File: config.mk
export PLATFORM = ihp-sg13g2
export DESIGN_NAME = seg_scan_controller_flat
export DESIGN_NICKNAME = d
export VERILOG_FILES = /design/src/rtl/seg_scan_controller_if.sv /design/src/rtl/seg_scan_controller.sv /design/src/flat_wrapper.sv
export SDC_FILE = /design/constraint.sdc
export NUM_CORES = 1
export LEC_CHECK = 0
export ABC_AREA = 1
export BUFFER_PORTS_ARGS = -buffer_cell sg13g2_buf_2
export CAP_MARGIN = 25
export CORE_ASPECT_RATIO = 0.8
export CORE_MARGIN = 22
export CORE_UTILIZATION = 25
export CTS_CLUSTER_DIAMETER = 120
export CTS_CLUSTER_SIZE = 6
export DETAILED_ROUTE_END_ITERATION = 8
export PLACE_DENSITY = 0.45
export SLEW_MARGIN = 20
export SYNTH_ARGS = -nofsm -noshare
export SYNTH_HDL_FRONTEND = slang
export SYNTH_SLANG_ARGS = --single-unit
File: constraint.sdc
create_clock -name clk -period 1.7 [get_ports clk]
set_input_delay 0.34 -clock clk [delete_from_list [all_inputs] [get_ports clk]]
set_output_delay 0.34 -clock clk [all_outputs]
set_load 0.03 [all_outputs]
File: src/rtl/seg_scan_controller_if.sv
`default_nettype none
// ============================================================================
// Module      : seg_scan_controller_if
// Description : Bundle between the display logic (master) and the 7-segment
//               scan controller (slave): scan control, packed BCD digits,
//               digit enables, and the shared-decoder / anode outputs.
// Revision    : 1.0 - initial release
// ============================================================================
interface seg_scan_controller_if #(
  parameter int NUM_DIGITS = 8,
  parameter int IDX_W      = $clog2(NUM_DIGITS)
);
  logic                    enable;
  logic                    load;
  logic [4*NUM_DIGITS-1:0] digits_in;
  logic [NUM_DIGITS-1:0]   digit_en;
  logic [3:0]              digit_code;
  logic [NUM_DIGITS-1:0]   an_n;
  logic [IDX_W-1:0]        scan_idx;
  logic                    frame_start;

  // Display logic side: supplies digits and control, observes scan status
  modport master (
    output enable, load, digits_in, digit_en,
    input  digit_code, an_n, scan_idx, frame_start
  );

  // Scan controller side
  modport slave (
    input  enable, load, digits_in, digit_en,
    output digit_code, an_n, scan_idx, frame_start
  );
endinterface
`default_nettype wire

File: src/rtl/seg_scan_controller.sv
`default_nettype none
// ============================================================================
// Module      : seg_scan_controller
// Description : Time-multiplexed scan controller for an N-digit common-anode
//               7-segment display. Presents one digit code at a time to a
//               shared BCD decoder with an active-low one-hot anode select,
//               and blanks all anodes at the end of every slot.
//               Optional macro SEG_SCAN_LZ_BLANK_EN enables leading-zero
//               suppression.
// Revision    : 1.0 - initial release
// ============================================================================
module seg_scan_controller #(
  parameter int NUM_DIGITS = 8,
  parameter int CLK_DIV    = 100000,
  parameter int BLANK_CYC  = 16,
  parameter int IDX_W      = $clog2(NUM_DIGITS)
) (
  input  logic                clk,
  input  logic                rst_n,
  seg_scan_controller_if.slave bus
);

  localparam int               CNT_W       = $clog2(CLK_DIV);
  localparam logic [CNT_W-1:0] c_show_last = CNT_W'(CLK_DIV - BLANK_CYC - 1);
  localparam logic [CNT_W-1:0] c_slot_last = CNT_W'(CLK_DIV - 1);
  localparam logic [IDX_W-1:0] c_idx_last  = IDX_W'(NUM_DIGITS - 1);

  typedef enum logic [1:0] {
    ST_IDLE  = 2'd0,
    ST_SHOW  = 2'd1,
    ST_BLANK = 2'd2
  } state_t;

  state_t                  r_state;
  logic [CNT_W-1:0]        r_prescale;
  logic [4*NUM_DIGITS-1:0] r_shadow;
  logic [IDX_W-1:0]        r_idx;
  logic [3:0]              r_code;
  logic [NUM_DIGITS-1:0]   r_an_n;
  logic                    r_frame;

  logic [NUM_DIGITS-1:0]   w_lz_mask;
  logic [IDX_W-1:0]        w_next_idx;
  logic                    w_lit;
  logic [3:0]              w_next_code;
  logic [NUM_DIGITS-1:0]   w_next_an_n;

`ifdef SEG_SCAN_LZ_BLANK_EN
  // Marks every zero digit above the most significant nonzero digit.
  // Digit 0 is never marked so a value of zero still shows a single "0".
  function automatic logic [NUM_DIGITS-1:0] f_lz_mask(
    input logic [4*NUM_DIGITS-1:0] digits
  );
    logic seen;
    f_lz_mask = '0;
    seen      = 1'b0;
    for (int i = NUM_DIGITS - 1; i >= 1; i--) begin
      if (digits[4*i +: 4] != 4'd0) seen = 1'b1;
      f_lz_mask[i] = ~seen;
    end
  endfunction

  logic [NUM_DIGITS-1:0] r_lz_mask;

  // Suppression mask follows the shadow register, refreshed on every load
  always_ff @(posedge clk or negedge rst_n) begin
    if (!rst_n) begin
      r_lz_mask <= f_lz_mask({4*NUM_DIGITS{1'b0}});
    end else if (bus.load) begin
      r_lz_mask <= f_lz_mask(bus.digits_in);
    end
  end

  assign w_lz_mask = r_lz_mask;
`else
  assign w_lz_mask = '0;
`endif

  // Outputs for the slot about to enter SHOW: index 0 from IDLE, otherwise
  // the successor of the current index (only consumed on SHOW entry).
  always_comb begin
    w_next_idx = '0;
    if (r_state == ST_BLANK && r_idx != c_idx_last) begin
      w_next_idx = r_idx + 1'b1;
    end
    w_lit       = bus.digit_en[w_next_idx] & ~w_lz_mask[w_next_idx];
    w_next_code = w_lit ? r_shadow[{w_next_idx, 2'b00} +: 4] : 4'hF;
    w_next_an_n = w_lit ? ~(NUM_DIGITS'(1) << w_next_idx) : '1;
  end

  // Scan FSM with shadow capture; code and anode are sampled only on SHOW
  // entry so a mid-slot load never tears the digit currently shown.
  always_ff @(posedge clk or negedge rst_n) begin
    if (!rst_n) begin
      r_state    <= ST_IDLE;
      r_prescale <= '0;
      r_shadow   <= '0;
      r_idx      <= '0;
      r_code     <= 4'hF;
      r_an_n     <= '1;
      r_frame    <= 1'b0;
    end else begin
      if (bus.load) begin
        r_shadow <= bus.digits_in;
      end

      if (!bus.enable) begin
        r_state    <= ST_IDLE;
        r_prescale <= '0;
        r_idx      <= '0;
        r_code     <= 4'hF;
        r_an_n     <= '1;
        r_frame    <= 1'b0;
      end else begin
        case (r_state)
          ST_IDLE: begin
            r_state    <= ST_SHOW;
            r_prescale <= '0;
            r_idx      <= '0;
            r_code     <= w_next_code;
            r_an_n     <= w_next_an_n;
            r_frame    <= 1'b1;
          end

          ST_SHOW: begin
            r_frame    <= 1'b0;
            r_prescale <= r_prescale + 1'b1;
            if (r_prescale == c_show_last) begin
              r_state <= ST_BLANK;
              r_an_n  <= '1;
            end
          end

          ST_BLANK: begin
            r_frame <= 1'b0;
            if (r_prescale == c_slot_last) begin
              r_state    <= ST_SHOW;
              r_prescale <= '0;
              r_idx      <= w_next_idx;
              r_code     <= w_next_code;
              r_an_n     <= w_next_an_n;
              r_frame    <= (w_next_idx == '0);
            end else begin
              r_prescale <= r_prescale + 1'b1;
            end
          end

          default: begin
            r_state    <= ST_IDLE;
            r_prescale <= '0;
            r_idx      <= '0;
            r_code     <= 4'hF;
            r_an_n     <= '1;
            r_frame    <= 1'b0;
          end
        endcase
      end
    end
  end

  assign bus.digit_code  = r_code;
  assign bus.an_n        = r_an_n;
  assign bus.scan_idx    = r_idx;
  assign bus.frame_start = r_frame;

endmodule
`default_nettype wire

File: src/flat_wrapper.sv
// flat-port wrapper written by rule: the top's interface ports become plain ports
module seg_scan_controller_flat 
#(
  parameter int NUM_DIGITS = 8,
  parameter int CLK_DIV    = 100000,
  parameter int BLANK_CYC  = 16,
  parameter int IDX_W      = $clog2(NUM_DIGITS)
)
  (clk, rst_n, bus_enable, bus_load, bus_digits_in, bus_digit_en, bus_digit_code, bus_an_n, bus_scan_idx, bus_frame_start);
  seg_scan_controller_if #(.NUM_DIGITS(NUM_DIGITS), .IDX_W(IDX_W)) bus_i ();
  input  logic clk;
  input  logic rst_n;
  input wire logic [$bits(bus_i.enable)-1:0] bus_enable;
  input wire logic [$bits(bus_i.load)-1:0] bus_load;
  input wire logic [$bits(bus_i.digits_in)-1:0] bus_digits_in;
  input wire logic [$bits(bus_i.digit_en)-1:0] bus_digit_en;
  output wire logic [$bits(bus_i.digit_code)-1:0] bus_digit_code;
  output wire logic [$bits(bus_i.an_n)-1:0] bus_an_n;
  output wire logic [$bits(bus_i.scan_idx)-1:0] bus_scan_idx;
  output wire logic [$bits(bus_i.frame_start)-1:0] bus_frame_start;
  assign bus_i.enable = bus_enable;
  assign bus_i.load = bus_load;
  assign bus_i.digits_in = bus_digits_in;
  assign bus_i.digit_en = bus_digit_en;
  assign bus_digit_code = bus_i.digit_code;
  assign bus_an_n = bus_i.an_n;
  assign bus_scan_idx = bus_i.scan_idx;
  assign bus_frame_start = bus_i.frame_start;
  seg_scan_controller #(.NUM_DIGITS(NUM_DIGITS), .CLK_DIV(CLK_DIV), .BLANK_CYC(BLANK_CYC), .IDX_W(IDX_W)) u_core (.clk(clk), .rst_n(rst_n), .bus(bus_i));
endmodule
### Word level (Yosys, flattened, before mapping)

Memories as Yosys holds them, arrays and structs flattened.
Cells that the tools add are included.

* add/sub/neg operators: 2
* multiplexer cells: 26
* divide/modulo/power cells: 0
* bitwise logic cells: 3
* reductions and logical operators: 5
* shift operators: 2
* multiply operators: 0
* equality and inequality tests: 8
* $lt $le $gt $ge: 1

Operator list (number)
* $eq 17x17->1 const B: 2
* $mux 17: 2
* $pmux 17 s2: 1
* $mux 8: 4
* $shiftx 32x6->4: 1
* $pmux 8 s3: 1
* $add 17x1->17 const B: 1
* $mux 4: 3
* $pmux 4 s3: 1
* $mux 3: 3
* $not 8->8: 1
* $shl 1x3->8 const A: 1
* $mux 2: 3
* $ne 3x3->1 const B: 2
* $pmux 2 s3: 1
* $pmux 3 s2: 1
* $lt 3x4->1 const B: 1
* $mux 1: 4
* $reduce_and 2->1: 2
* $add 3x1->3 const B: 1
* $bmux 1 s3: 1
* $logic_not 3->1: 1
* $ne 3x2->1 const B: 1
* $eq 2x1->1 const B: 1
* 7 further kinds: 7

* output and inout bits: 16
* bits in latches: 0
* memories: 1
* logic and storage cells: 55
* bits of input ports: 44
* register bits: 67
* RAM bits: 0
* ROM bits: 8

Memory list
* (no name shown): depth 8, width 1, rd ports 1, clocked after memory_dff 0, write ports 0, line seg_scan_controller.sv:86 `w_lit = bus.digit_en[w_next_idx] & ~w_lz_mask[w_next_idx];`

### Depth between registers and ports, before layout

Gate-level depths: netlist of the first run.

* word-level depth: 11
* mapped depth: 14
* mapped depth without buffers: 14

### Least setup slack after synthesis of the first run

Ideal clock, no wire load.

* path kind: input port to flip-flop
* from: input port bus_enable
* to: register u_core.r_an_n[3], in the netlist u_core.bus.an_n[3]
* path slack: 0.391 ns
* data required time: 1.572 ns
* setup time: 0.128 ns
* arrival: 1.181 ns
* stages on the path: 11
* buffers on the path: 2
* cells stage by stage: inv_1 -> nor3_1 -> nor2_1 -> inv_1 -> and2_1 -> buf_2 -> nand2_1 -> inv_1 -> buf_2 -> nand2_1 -> o21ai_1

* cells in the longest elaborated chain, start to end: 2
* elaborated cells on any way between the ends: 4
* those cells by class: eq/ne: 2; mux: 1; reduce/logical: 1

RTL lines
* from (decl): line flat_wrapper.sv:13 `input wire logic [$bits(bus_i.enable)-1:0] bus_enable;`
* $ne 3x3->1 (no line) / $ne 3x2->1 (equally long branches)
* $reduce_and 2->1 (no line)
* to (signal assigned): line seg_scan_controller.sv:121 `r_an_n <= w_next_an_n;`
* to (signal assigned): line seg_scan_controller.sv:141 `r_an_n <= w_next_an_n;`
* to (decl): line seg_scan_controller.sv:39 `logic [NUM_DIGITS-1:0] r_an_n;`

Several ways; a longest one is shown, not always the timed one.
A chain may end at the register's enable or synchronous reset.

### Worst setup path after layout of the first run

* from: register u_core.r_prescale[0]
* to: register u_core.r_prescale[16]

* cells in the longest elaborated chain, start to end: 4
* elaborated cells on any way between the ends: 5
* those cells by class: add/sub: 1; eq/ne: 1; mux: 3

RTL lines
* from (decl): line seg_scan_controller.sv:35 `logic [CNT_W-1:0] r_prescale;`
* from (signal assigned): line seg_scan_controller.sv:127 `r_prescale <= r_prescale + 1'b1;`
* from (signal assigned): line seg_scan_controller.sv:144 `r_prescale <= r_prescale + 1'b1;`
* $add 17x1->17 / $eq 17x17->1 (equally long branches): line seg_scan_controller.sv:127, seg_scan_controller.sv:144, seg_scan_controller.sv:136
* $mux 17: line seg_scan_controller.sv:136 `if (r_prescale == c_slot_last) begin`
* $pmux 17 s2 *: line seg_scan_controller.sv:115 `case (r_state)`
* $mux 17 *: line seg_scan_controller.sv:107 `if (!bus.enable) begin`

Every way passes the cells marked *; elsewhere a longest branch is shown, timed or not.

==> reports/results.tsv, run 1 <==
stage	metric	value	unit
routing	vias_per_cell	5.70	
power_and_ir_drop	power_density	624	nW/µm²
floorplan	die_height	179	µm
floorplan	die_w	213	µm
cells_and_area	nets	478	
floorplan	rows	35	
placed_design	post-place-ws	153	ps
power_and_ir_drop	combinationalPowerShare	5.5	%
synthesis	yosysMostFrequentCell	dfrbpq_1	
synthesis	synth-seq-area-share	57.5	%
global_routing	use_metal3	8.82	%
clocking	cts-root-buf	buf_8	
setup_path	crit_path_end_kind	flip-flop	
setup_path	crit_type	flip-flop to flip-flop	
synthesis	avgSynthCellArea	17.3	µm²
power_and_ir_drop	seqPwrFrac	50.1	%
power_and_ir_drop	power	0.00454	W
floorplan	start_util	25.6	%
setup_path	startpoint_type	flip-flop	
routing	remaining_drc_errors	0	
synthesis	synth_cell_types	24	
flow_run	maxCapViolCount	0	
routing	num_vias	2536	
floorplan	io_pins	60	
timing	fin_crit	1510	ps
routing	antenna_left	0	
routing	drt_first_iter_violations	104	
synthesis	netlist_area	5700	µm²
floorplan	die_area	38100	µm²
timing	finClkSkew	13.9	ps
cells_and_area	diodes	0	
setup_path	cp.required	1880	ps
global_routing	grt_util_metal2	9.37	%
cells_and_area	drive_gt1_share	19.8	%
timing	setup_viol	0	
power_and_ir_drop	pwr-share-clk	44.5	%
placed_design	port_buffers	59	
global_routing	grt_pass1_wl	18.8	mm
global_routing	grt_max_degree	17	
cells_and_area	seqCellArea	3280	µm²
global_routing	grt-busiest-layer	Metal2	
synthesis	synth_top_flop_cell	dfrbpq_1	
timing	slew_headroom	90.9	%
global_routing	antenna_found_initial	0	
global_routing	grt_pass1_vias	2879	
timing	timing.final.crit_share	88.7	%
outcome	outcome	finished with violations	
synthesis	yosysTopAreaCellShare	57.5	%
clocking	ctsHoldBuffers	0	
clocking	clk_pin_slew	30	ps
outcome	violations	fanout limit	
cells_and_area	area_growth	27.4	%
hold_path	hp-class	input pin to flip-flop	
synthesis	synth_top_area_cell	dfrbpq_1	
synthesis	syn_nets	374	
cells_and_area	multi_input_area	2060	µm²
timing	finalHoldViolations	0	
hold_path	whs_path_depth	3	
cells_and_area	fillCellCount	1478	
placed_design	dp.cells	413	
floorplan	core_region_area	22300	µm²
synthesis	synthTopCellsByArea	dfrbpq_1 58%, mux2_1 8.9%, inv_1 4.9%, nand2_1 4.3%, nor2_1 4.1%	
timing	slew_violations	0	
power_and_ir_drop	p_sw_share	16.7	%
timing	worstMarginPinSlew	228	ps
routing	wl	12.2	mm
timing	fmax	0.663	GHz
power_and_ir_drop	leakage	978	nW
global_routing	overflow	0	
timing	setup_ws	192	ps
power_and_ir_drop	irDropWorstVdd	4.76	mV
synthesis	synth_common_cells	67 x dfrbpq_1, 51 x inv_1, 34 x nand2_1	
cells_and_area	instances_no_fill	445	
routing	dr.pass1.iters	4	
synthesis	ys_ff_latch	67	
power_and_ir_drop	switchingPower	0.000756	W
timing	finalSetupTns	0	ps
clocking	cts_buffers	17	
timing	drv_fanout	1	
setup_path	crit_fanout	4	
global_routing	track_usage	4.54	%
setup_path	r2r_cells	11	
global_routing	grt_use_metal4	0	%
clocking	clock_latency	300	ps
synthesis	ys.warnings.count	1	
floorplan	num_tap_cells	0	
placed_design	dp_hpwl	9.70	mm
clocking	cts_tree	done	
cells_and_area	fin_util	32.6	%
setup_path	arrival	1690	ps
clocking	htree_levels	4	
power_and_ir_drop	p_int	0.00378	W
placed_design	place.gp.congestion	0.521	
clocking	cts.sinks	67	
clocking	clk_path_buf_depth	2	
synthesis	synth_cells	330	
routing	routedWlPerCell	27.3	µm
==> kinds of logic (layout without fill, tap and decap cells) <==
family / count (synthesis) / in the layout / share of synthesized area (%)
mux: 28 / 28 / 8.91
flops: 67 / 67 / 57.5
compound gates: 49 / 49 / 8.55
buf+inv: 63 / 178 / 6.58
simple gates: 123 / 123 / 18.4
==> worst max-delay path, cell delays in order, from the launching register on <==
cell and delay (ps):
dfrbpq_1 200, nand2_2 80, nor3_2 130, nand4_1 140, buf_2 110, nor3_2 140
nand3_1 140, nor3_2 170, nand3_1 130, nand2_1 60, nand2_1 50, nor2b_1 50
==> sequential cells by signal, indices dropped and copies added, names as in the netlist <==
name                    count
u_core.r_prescale          17
u_core.r_shadow            32
u_core.bus.an_n             8
u_core.bus.scan_idx         3
u_core.r_state              2
u_core.bus.digit_code       4
u_core.bus.frame_start      1
==> timing repair <==
action                     4_1_cts  5_1_grt
setup buffers                    0        2
setup endpoints to repair        0        5
gates resized for setup          0        2
==> layout by cell type (no fill, tap or decap), types with 16 or more instances in the layout <==
| cell type | count |
|---|---|
| buf_2 | 61 |
| a22oi_1 | 18 |
| buf_1 | 35 |
| buf_16 | 16 |
| nor3_1 | 19 |
| o21ai_1 | 19 |
| nand2_1 | 34 |
| inv_1 | 64 |
| mux2_1 | 28 |
| dfrbpq_1 | 67 |
| nor2_1 | 31 |
==> power by group through the flow <==
stage | combinational (W) | sequential [W] | clock [W]
CTS | 0.000253 | 0.00227 | 0.00205
finish | 0.000248 | 0.00227 | 0.00202
floorplan | 0.000129 | 0.00228 | 0
global placement | 0.000253 | 0.00229 | 0
global route | 0.000277 | 0.00228 | 0.00212
detailed placement | 0.000252 | 0.00229 | 0
==> metal layers <==
layer	share of wire [%]	wire (µm)	vias up
Metal5	0	0	-
Metal4	1.0	127	0
Metal3	54	6610	16
Metal2	45	5420	1139
Metal1	-	-	1381
==> final cells by class <==
cell class                      count  area share, %
Clock buffer                       17           10.3
Clock inverter                     13          0.974
Inverter                           51           3.82
Multi-Input combinational cell    200           28.3
Sequential cell                    67           45.2
Timing Repair Buffer               97           11.4
==> metrics by stage <==
step	area [µm²]	hold slack, ps
after floorplan	5700	258
after global placement	6420	272
after detailed placement	6420	278
after CTS	7240	195
after global routing	7270	186
final	7270	211
==> path summary, 6_finish.rpt <==
kind / start / to / slack (ps)
hold reg to reg: u_core.bus.an_n[7] / u_core.bus.an_n[7] / 280
hold / removal: bus_digits_in[26] / u_core.r_shadow[26] / 210
max in group asynchronous: rst_n / u_core.r_shadow[30] / 870
setup reg to reg: u_core.r_prescale[0] / u_core.r_prescale[16] / 190
min in group asynchronous: rst_n / u_core.bus.an_n[0] / 270
setup / recovery: u_core.r_prescale[0] / u_core.r_prescale[16] / 190
(Power assumes the default switching activity.)
==> run 2: changes to the inputs <==
Settings changed: ABC_AREA 1 to default, CORE_UTILIZATION 25 to 42, PLACE_DENSITY 0.45 to 0.67.
==> reports/results.tsv, run 2 <==
stage	metric	value	unit	change
setup_path	crit_fanout	8		+4
floorplan	die_area	26700	µm²	-30%
power_and_ir_drop	switchingPower	0.000583	W	-23%
synthesis	syn_nets	350		-6.4%
global_routing	grt_pass1_vias	2657		-7.7%
synthesis	avgSynthCellArea	19.5	µm²	+13%
setup_path	crit_family	simple AND/OR/NAND/NOR gates		
power_and_ir_drop	p_sw_share	16.1	%	-0.61 points
synthesis	ys.warnings.count	1		unchanged
cells_and_area	final_area	7080	µm²	-2.6%
synthesis	synth_top_flop_cell	dfrbpq_1		
setup_path	critPathBufInv	1		unchanged
floorplan	io_pins	60		unchanged
placed_design	port_buffers	59		unchanged
floorplan	num_tap_cells	0		unchanged
cells_and_area	diodes	0		unchanged
cells_and_area	seqCellArea	3280	µm²	unchanged
placed_design	dp_hpwl	8.72	mm	-10%
timing	setup_viol	0		unchanged
timing	drv_fanout	1		unchanged
floorplan	start_util	42.4	%	+17 points
global_routing	grt_max_degree	17		unchanged
synthesis	synth_cells	306		-7.3%
routing	dr.pass1.iters	4		unchanged
cells_and_area	fillCellCount	802		-46%
clocking	cts.sinks	67		unchanged
placed_design	place.gp.congestion	0.511		-1.9%
clocking	clk_path_buf_depth	2		unchanged
synthesis	synth_top_area_cell	dfrbpq_1		
synthesis	synth_common_cells	67 x dfrbpq_1, 39 x mux2_1, 34 x nor2_1		
routing	drt_first_iter_violations	134		+29%
clocking	clock_latency	340	ps	+40 ps
routing	antenna_left	0		unchanged
synthesis	yosysTopAreaCellShare	55.0	%	-2.5 points
clocking	cts_buffers	17		unchanged
setup_path	crit_chain	nand4_1 -> or2_1 -> nor4_2 -> a21oi_2 -> o21ai_1 -> buf_1 -> mux2_2		
setup_path	crit_type	flip-flop to flip-flop		
global_routing	grt_pass1_wl	17.5	mm	-6.7%
cells_and_area	multi_input_area	2400	µm²	+17%
clocking	ctsHoldBuffers	0		unchanged
setup_path	slowest_stage	mux2_2		
power_and_ir_drop	irDropWorstVdd	6.42	mV	+35%
clocking	cts-root-buf	buf_4		
synthesis	ys_ff_latch	67		unchanged
synthesis	synthTopCellsByArea	dfrbpq_1 55%, mux2_1 12%, nor2_1 4.1%, mux2_2 2.7%, xor2_1 2.7%		
routing	remaining_drc_errors	0		unchanged
timing	fin_crit	1520	ps	+15.1 ps
setup_path	cp.required	1920	ps	+40 ps
routing	vias_per_cell	5.88		+3.2%
outcome	outcome	finished with violations		
global_routing	track_usage	6.04	%	+1.5 points
power_and_ir_drop	seqPwrFrac	61.6	%	+12 points
routing	routedWlPerCell	26.5	µm	-3.2%
timing	slew_headroom	88.7	%	-2.2 points
global_routing	antenna_found_initial	0		unchanged
synthesis	synth_cell_types	31		+29%
timing	fmax	0.656	GHz	-0.99%
placed_design	dpl-instance-area	6620	µm²	+3.1%
cells_and_area	mostFrequentLayoutCells	67 x dfrbpq_1, 59 x buf_2, 39 x mux2_1, 38 x buf_1, 35 x inv_1		
global_routing	overflow	0		unchanged
power_and_ir_drop	pwr-share-clk	32.9	%	-12 points
timing	finClkSkew	4.15	ps	-9.75 ps
routing	wl	11.1	mm	-9.0%
floorplan	rows	28		-20%
routing	num_vias	2458		-3.1%
clocking	clk_pin_slew	30	ps	about the same
synthesis	yosysMostFrequentCell	dfrbpq_1		
clocking	htree_levels	4		unchanged
cells_and_area	largest_register_ffs	32		unchanged
power_and_ir_drop	power_density	513	nW/µm²	-18%
cells_and_area	nets	451		-5.6%
clocking	cts_setup_buffers	0		unchanged
cells_and_area	drive_gt1_share	20.8	%	+1.0 points
power_and_ir_drop	combinationalPowerShare	5.5	%	about the same
flow_run	maxCapViolCount	0		unchanged
setup_path	startpoint_type	flip-flop		
setup_path	cpPeakStageDelay	230	ps	+30 ps
cells_and_area	regMostFlops	u_core.r_shadow		
timing	worstMarginPinSlew	283	ps	+55.3 ps
setup_path	arrival	1740	ps	+50 ps
setup_path	rrSetupSlack	180	ps	-20 ps
floorplan	die_w	177	µm	-17%
synthesis	netlist_area	5960	µm²	+4.5%
timing	finalHoldViolations	0		unchanged
timing	slew_violations	0		unchanged
hold_path	hp-class	input pin to flip-flop		
floorplan	die_height	151	µm	-16%
clocking	cts_tree	done		
clocking	cts_resized	0		unchanged
cells_and_area	area_growth	18.7	%	
cells_and_area	layout_commonest_cell	dfrbpq_1		
power_and_ir_drop	leakage	476	nW	-51%
setup_path	crit_path_end_kind	flip-flop		
timing	finalSetupTns	0	ps	unchanged
timing	grt_setup_unrepaired	false		
timing	timing.final.crit_share	89.6	%	+0.89 points
outcome	violations	fanout limit		
floorplan	core_region_area	14100	µm²	-37%
power_and_ir_drop	p_int	0.00305	W	-19%
synthesis	synth-seq-area-share	55.0	%	-2.5 points
## run 2: metrics by stage
stage | worst slack [ps] | instances | hold slack, ps | total power [W] | utilization, %
2_1_floorplan | 314 | 306 | 280 | 0.00236 | -
3_3_place_gp | 184 | 388 | 304 | 0.00245 | 47.0
3_5_place_dp | 169 | 388 | 309 | 0.00246 | 47.0
4_1_cts | 156 | 418 | 158 | 0.00366 | 50.3
5_1_grt | 51.0 | 418 | 152 | 0.00375 | 50.3
6_report | 176 | 418 | 170 | 0.00363 | 50.3
## run 2: cell families (layout without fill, tap and decap cells)
kind of cell,Yosys count,after routing,share of synthesized area (%)
and+or+nand+nor,93,93,13.2
DFF,67,67,55.0
muxes,48,48,15.2
AOI/OAI and AO/OA,44,44,7.78
buffers and inverters,37,149,4.66
xor gates and xnor gates,17,17,4.14
## run 2: path summary, 6_finish.rpt
path                                      startpoint               endpoint  cells after the start
max in group asynchronous                      rst_n    u_core.r_shadow[27]                      3
worst min-delay path               bus_digits_in[29]    u_core.r_shadow[29]                      3
worst max-delay path            u_core.r_prescale[1]     u_core.bus.an_n[5]                      7
worst max register to register  u_core.r_prescale[1]     u_core.bus.an_n[5]                      7
worst min register to register  u_core.r_prescale[0]   u_core.r_prescale[0]                      1
min in group asynchronous                      rst_n  u_core.r_prescale[12]                      1
## run 2: routing by layer
metal   share of wire (%)  wire [µm]  vias to the layer above  GRT usage [%]
Metal1                  -          -                     1318              -
Metal2                 52       5770                     1112           14.6
Metal3                 46       5110                       28           10.1
Metal4                1.7        191                        0              0
Metal5                  0          0                        -              0
## run 2: power by group through the flow
stage                     Clock [W]  Combinational (W)  Sequential (W)
after CTS                   0.00122           0.000202         0.00224
final                       0.00120           0.000200         0.00223
after global placement            0           0.000199         0.00226
after detailed placement          0           0.000201         0.00226
after floorplan                   0           0.000115         0.00225
after global routing        0.00129           0.000221         0.00224
## run 2: layout make-up
class / instances / share of cell area [%]
flip-flops and latches: 67 / 46.4
repair buffers: 97 / 11.5
clock inverters: 13 / 0.999
multi-input cells: 202 / 34.0
clock buffers: 17 / 5.54
inverters: 22 / 1.69
## run 2: tightest hold or removal path, stage by stage
cell     delay [ps]
buf_2            60
nand2_1          40
o21ai_1          40
==> run 3: changes to the inputs <==
Settings changed: CORE_MARGIN 22 to default, PLACE_DENSITY 0.67 to 0.73.
==> reports/results.tsv, run 3 (synthesized netlist as in run 2, its figures left out) <==
stage	metric	value	unit	change
routing	antenna_left	0		unchanged
flow_run	maxCapViolCount	0		unchanged
timing	finalSetupTns	0	ps	unchanged
global_routing	grt_max_degree	17		unchanged
timing	finClkSkew	3.71	ps	-0.441 ps
routing	remaining_drc_errors	0		unchanged
clocking	cts_setup_buffers	0		unchanged
floorplan	start_util	43.9	%	+1.6 points
timing	grt_setup_unrepaired	false		
timing	drv_fanout	1		unchanged
cells_and_area	fillCellCount	767		-4.4%
cells_and_area	layout_commonest_cell	dfrbpq_1		
placed_design	place.gp.congestion	0.483		-5.5%
global_routing	grt_pass1_vias	2600		-2.1%
global_routing	antenna_found_initial	0		unchanged
clocking	cts_buffers	17		unchanged
setup_path	cp.required	1910	ps	about the same
timing	fin_crit	1520	ps	-7.80 ps
cells_and_area	area_growth	18.6	%	about the same
power_and_ir_drop	pwr-share-clk	32.7	%	-0.2 points
floorplan	rows	27		-3.6%
clocking	clk_pin_slew	30	ps	about the same
power_and_ir_drop	p_int	0.00305	W	about the same
global_routing	grt_pass1_wl	16.6	mm	-5.1%
routing	vias_per_cell	5.80		-1.4%
timing	finalHoldViolations	0		unchanged
routing	wl	10.6	mm	-4.3%
clocking	cts_resized	0		unchanged
cells_and_area	drive_gt1_share	22.2	%	+1.4 points
floorplan	die_w	168	µm	-5.1%
power_and_ir_drop	irDropWorstVdd	10.0	mV	+56%
clocking	cts-root-buf	buf_4		
setup_path	startpoint_type	flip-flop		
global_routing	overflow	0		unchanged
power_and_ir_drop	power	0.00362	W	-0.30%
cells_and_area	largest_register_ffs	32		unchanged
timing	timing.final.crit_share	89.2	%	-0.46 points
power_and_ir_drop	leakage	445	nW	-6.4%
routing	drt_first_iter_violations	161		+20%
setup_path	crit_type	flip-flop to flip-flop		
routing	dr.pass1.iters	4		unchanged
timing	fmax	0.660	GHz	+0.51%
power_and_ir_drop	p_sw_share	15.8	%	-0.29 points
clocking	clk_path_buf_depth	2		unchanged
timing	slew_violations	0		unchanged
setup_path	arrival	1730	ps	about the same
clocking	htree_levels	4		unchanged
cells_and_area	fin_util	52.1	%	+1.8 points
timing	worstMarginPinSlew	361	ps	+78.0 ps
global_routing	track_usage	6.35	%	+0.31 points
cells_and_area	mostFrequentLayoutCells	67 x dfrbpq_1, 63 x buf_2, 39 x mux2_1, 35 x inv_1, 34 x nor2_1		
cells_and_area	diodes	0		unchanged
clocking	cts_tree	done		
cells_and_area	nets	447		-0.89%
cells_and_area	regMostFlops	u_core.r_shadow		
timing	setup_viol	0		unchanged
power_and_ir_drop	power_density	512	nW/µm²	-0.22%
floorplan	num_tap_cells	0		unchanged
setup_path	crit_fanout	7		-1
clocking	ctsHoldBuffers	0		unchanged
floorplan	die_height	142	µm	-6.0%
power_and_ir_drop	seqPwrFrac	61.8	%	+0.2 points
outcome	violations	fanout limit		
clocking	cts.sinks	67		unchanged
routing	num_vias	2400		-2.4%
timing	slew_headroom	85.6	%	-3.1 points
power_and_ir_drop	combinationalPowerShare	5.6	%	about the same
routing	routedWlPerCell	25.6	µm	-3.4%
power_and_ir_drop	switchingPower	0.000571	W	-2.1%
setup_path	crit_path_end_kind	flip-flop		
floorplan	core_region_area	13600	µm²	-3.6%
placed_design	dp_hpwl	8.35	mm	-4.3%
clocking	clock_latency	340	ps	about the same
floorplan	die_area	23800	µm²	-11%
placed_design	port_buffers	59		unchanged
outcome	outcome	finished with violations		
hold_path	hp-class	input pin to flip-flop		
floorplan	io_pins	60		unchanged
## run 3: changes by cell type in the layout (fill, tap and decap cells not counted)
| cell | change |
|---|---|
| buf_1 | -9 |
| buf_2 | +4 |
| buf_8 | +1 |
## run 3: metal layers
layer   part of all wire, %  global-route usage, %  vias up  wire (µm)
Metal1                    -                      -     1313          -
Metal2                   54                   16.0     1072       5750
Metal4                 0.60                      0        0         63
Metal3                   45                   10.1       15       4770
Metal5                    0                      0        -          0
## run 3: worst max-delay path, stage by stage, from the launching register on
cell and delay (ps):
dfrbpq_1 230, nand4_1 150, buf_1 130, nor3_1 250, and3_1 270, nand4_1 170, xor2_1 120, nor2_1 60
## run 3: area by class of cell
type | instances | area [µm²] | area share (%)
repair buffers | 93 | 806 | 11.4
clock inverters | 13 | 70.8 | 1.00
multi-input cells | 202 | 2400 | 34.0
inverters | 22 | 120 | 1.69
clock buffers | 17 | 392 | 5.54
flip-flops and latches | 67 | 3280 | 46.4
## run 3: worst paths after layout
path / startpoint / cells past startpoint / slack, ps / to
max in group asynchronous: rst_n / 3 / 1020 / u_core.r_shadow[12]
min: bus_digits_in[29] / 3 / 170 / u_core.r_shadow[29]
max: u_core.r_prescale[0] / 7 / 180 / u_core.r_prescale[16]
min in group asynchronous: rst_n / 1 / 230 / u_core.r_shadow[24]
max reg2reg: u_core.r_prescale[0] / 7 / 180 / u_core.r_prescale[16]
min reg2reg: u_core.r_shadow[17] / 2 / 300 / u_core.r_shadow[17]
## run 3: power groups by stage
stage / combinational, W / clock, W / sequential (W)
CTS: 0.000200 / 0.00120 / 0.00224
detailed placement: 0.000199 / 0 / 0.00226
global placement: 0.000195 / 0 / 0.00225
global route: 0.000220 / 0.00127 / 0.00224
floorplan: 0.000115 / 0 / 0.00225
finish: 0.000201 / 0.00118 / 0.00224
## run 3: through the flow
| stage | setup slack [ps] | area, µm² | hold WS [ps] | std cells |
|---|---|---|---|---|
| floorplan | 314 | 5960 | 280 | 306 |
| global placement | 127 | 6590 | 305 | 383 |
| detailed placement | 94.3 | 6590 | 299 | 383 |
| CTS | 89.2 | 7050 | 159 | 413 |
| global route | 34.3 | 7070 | 155 | 414 |
| finish | 184 | 7070 | 174 | 414 |
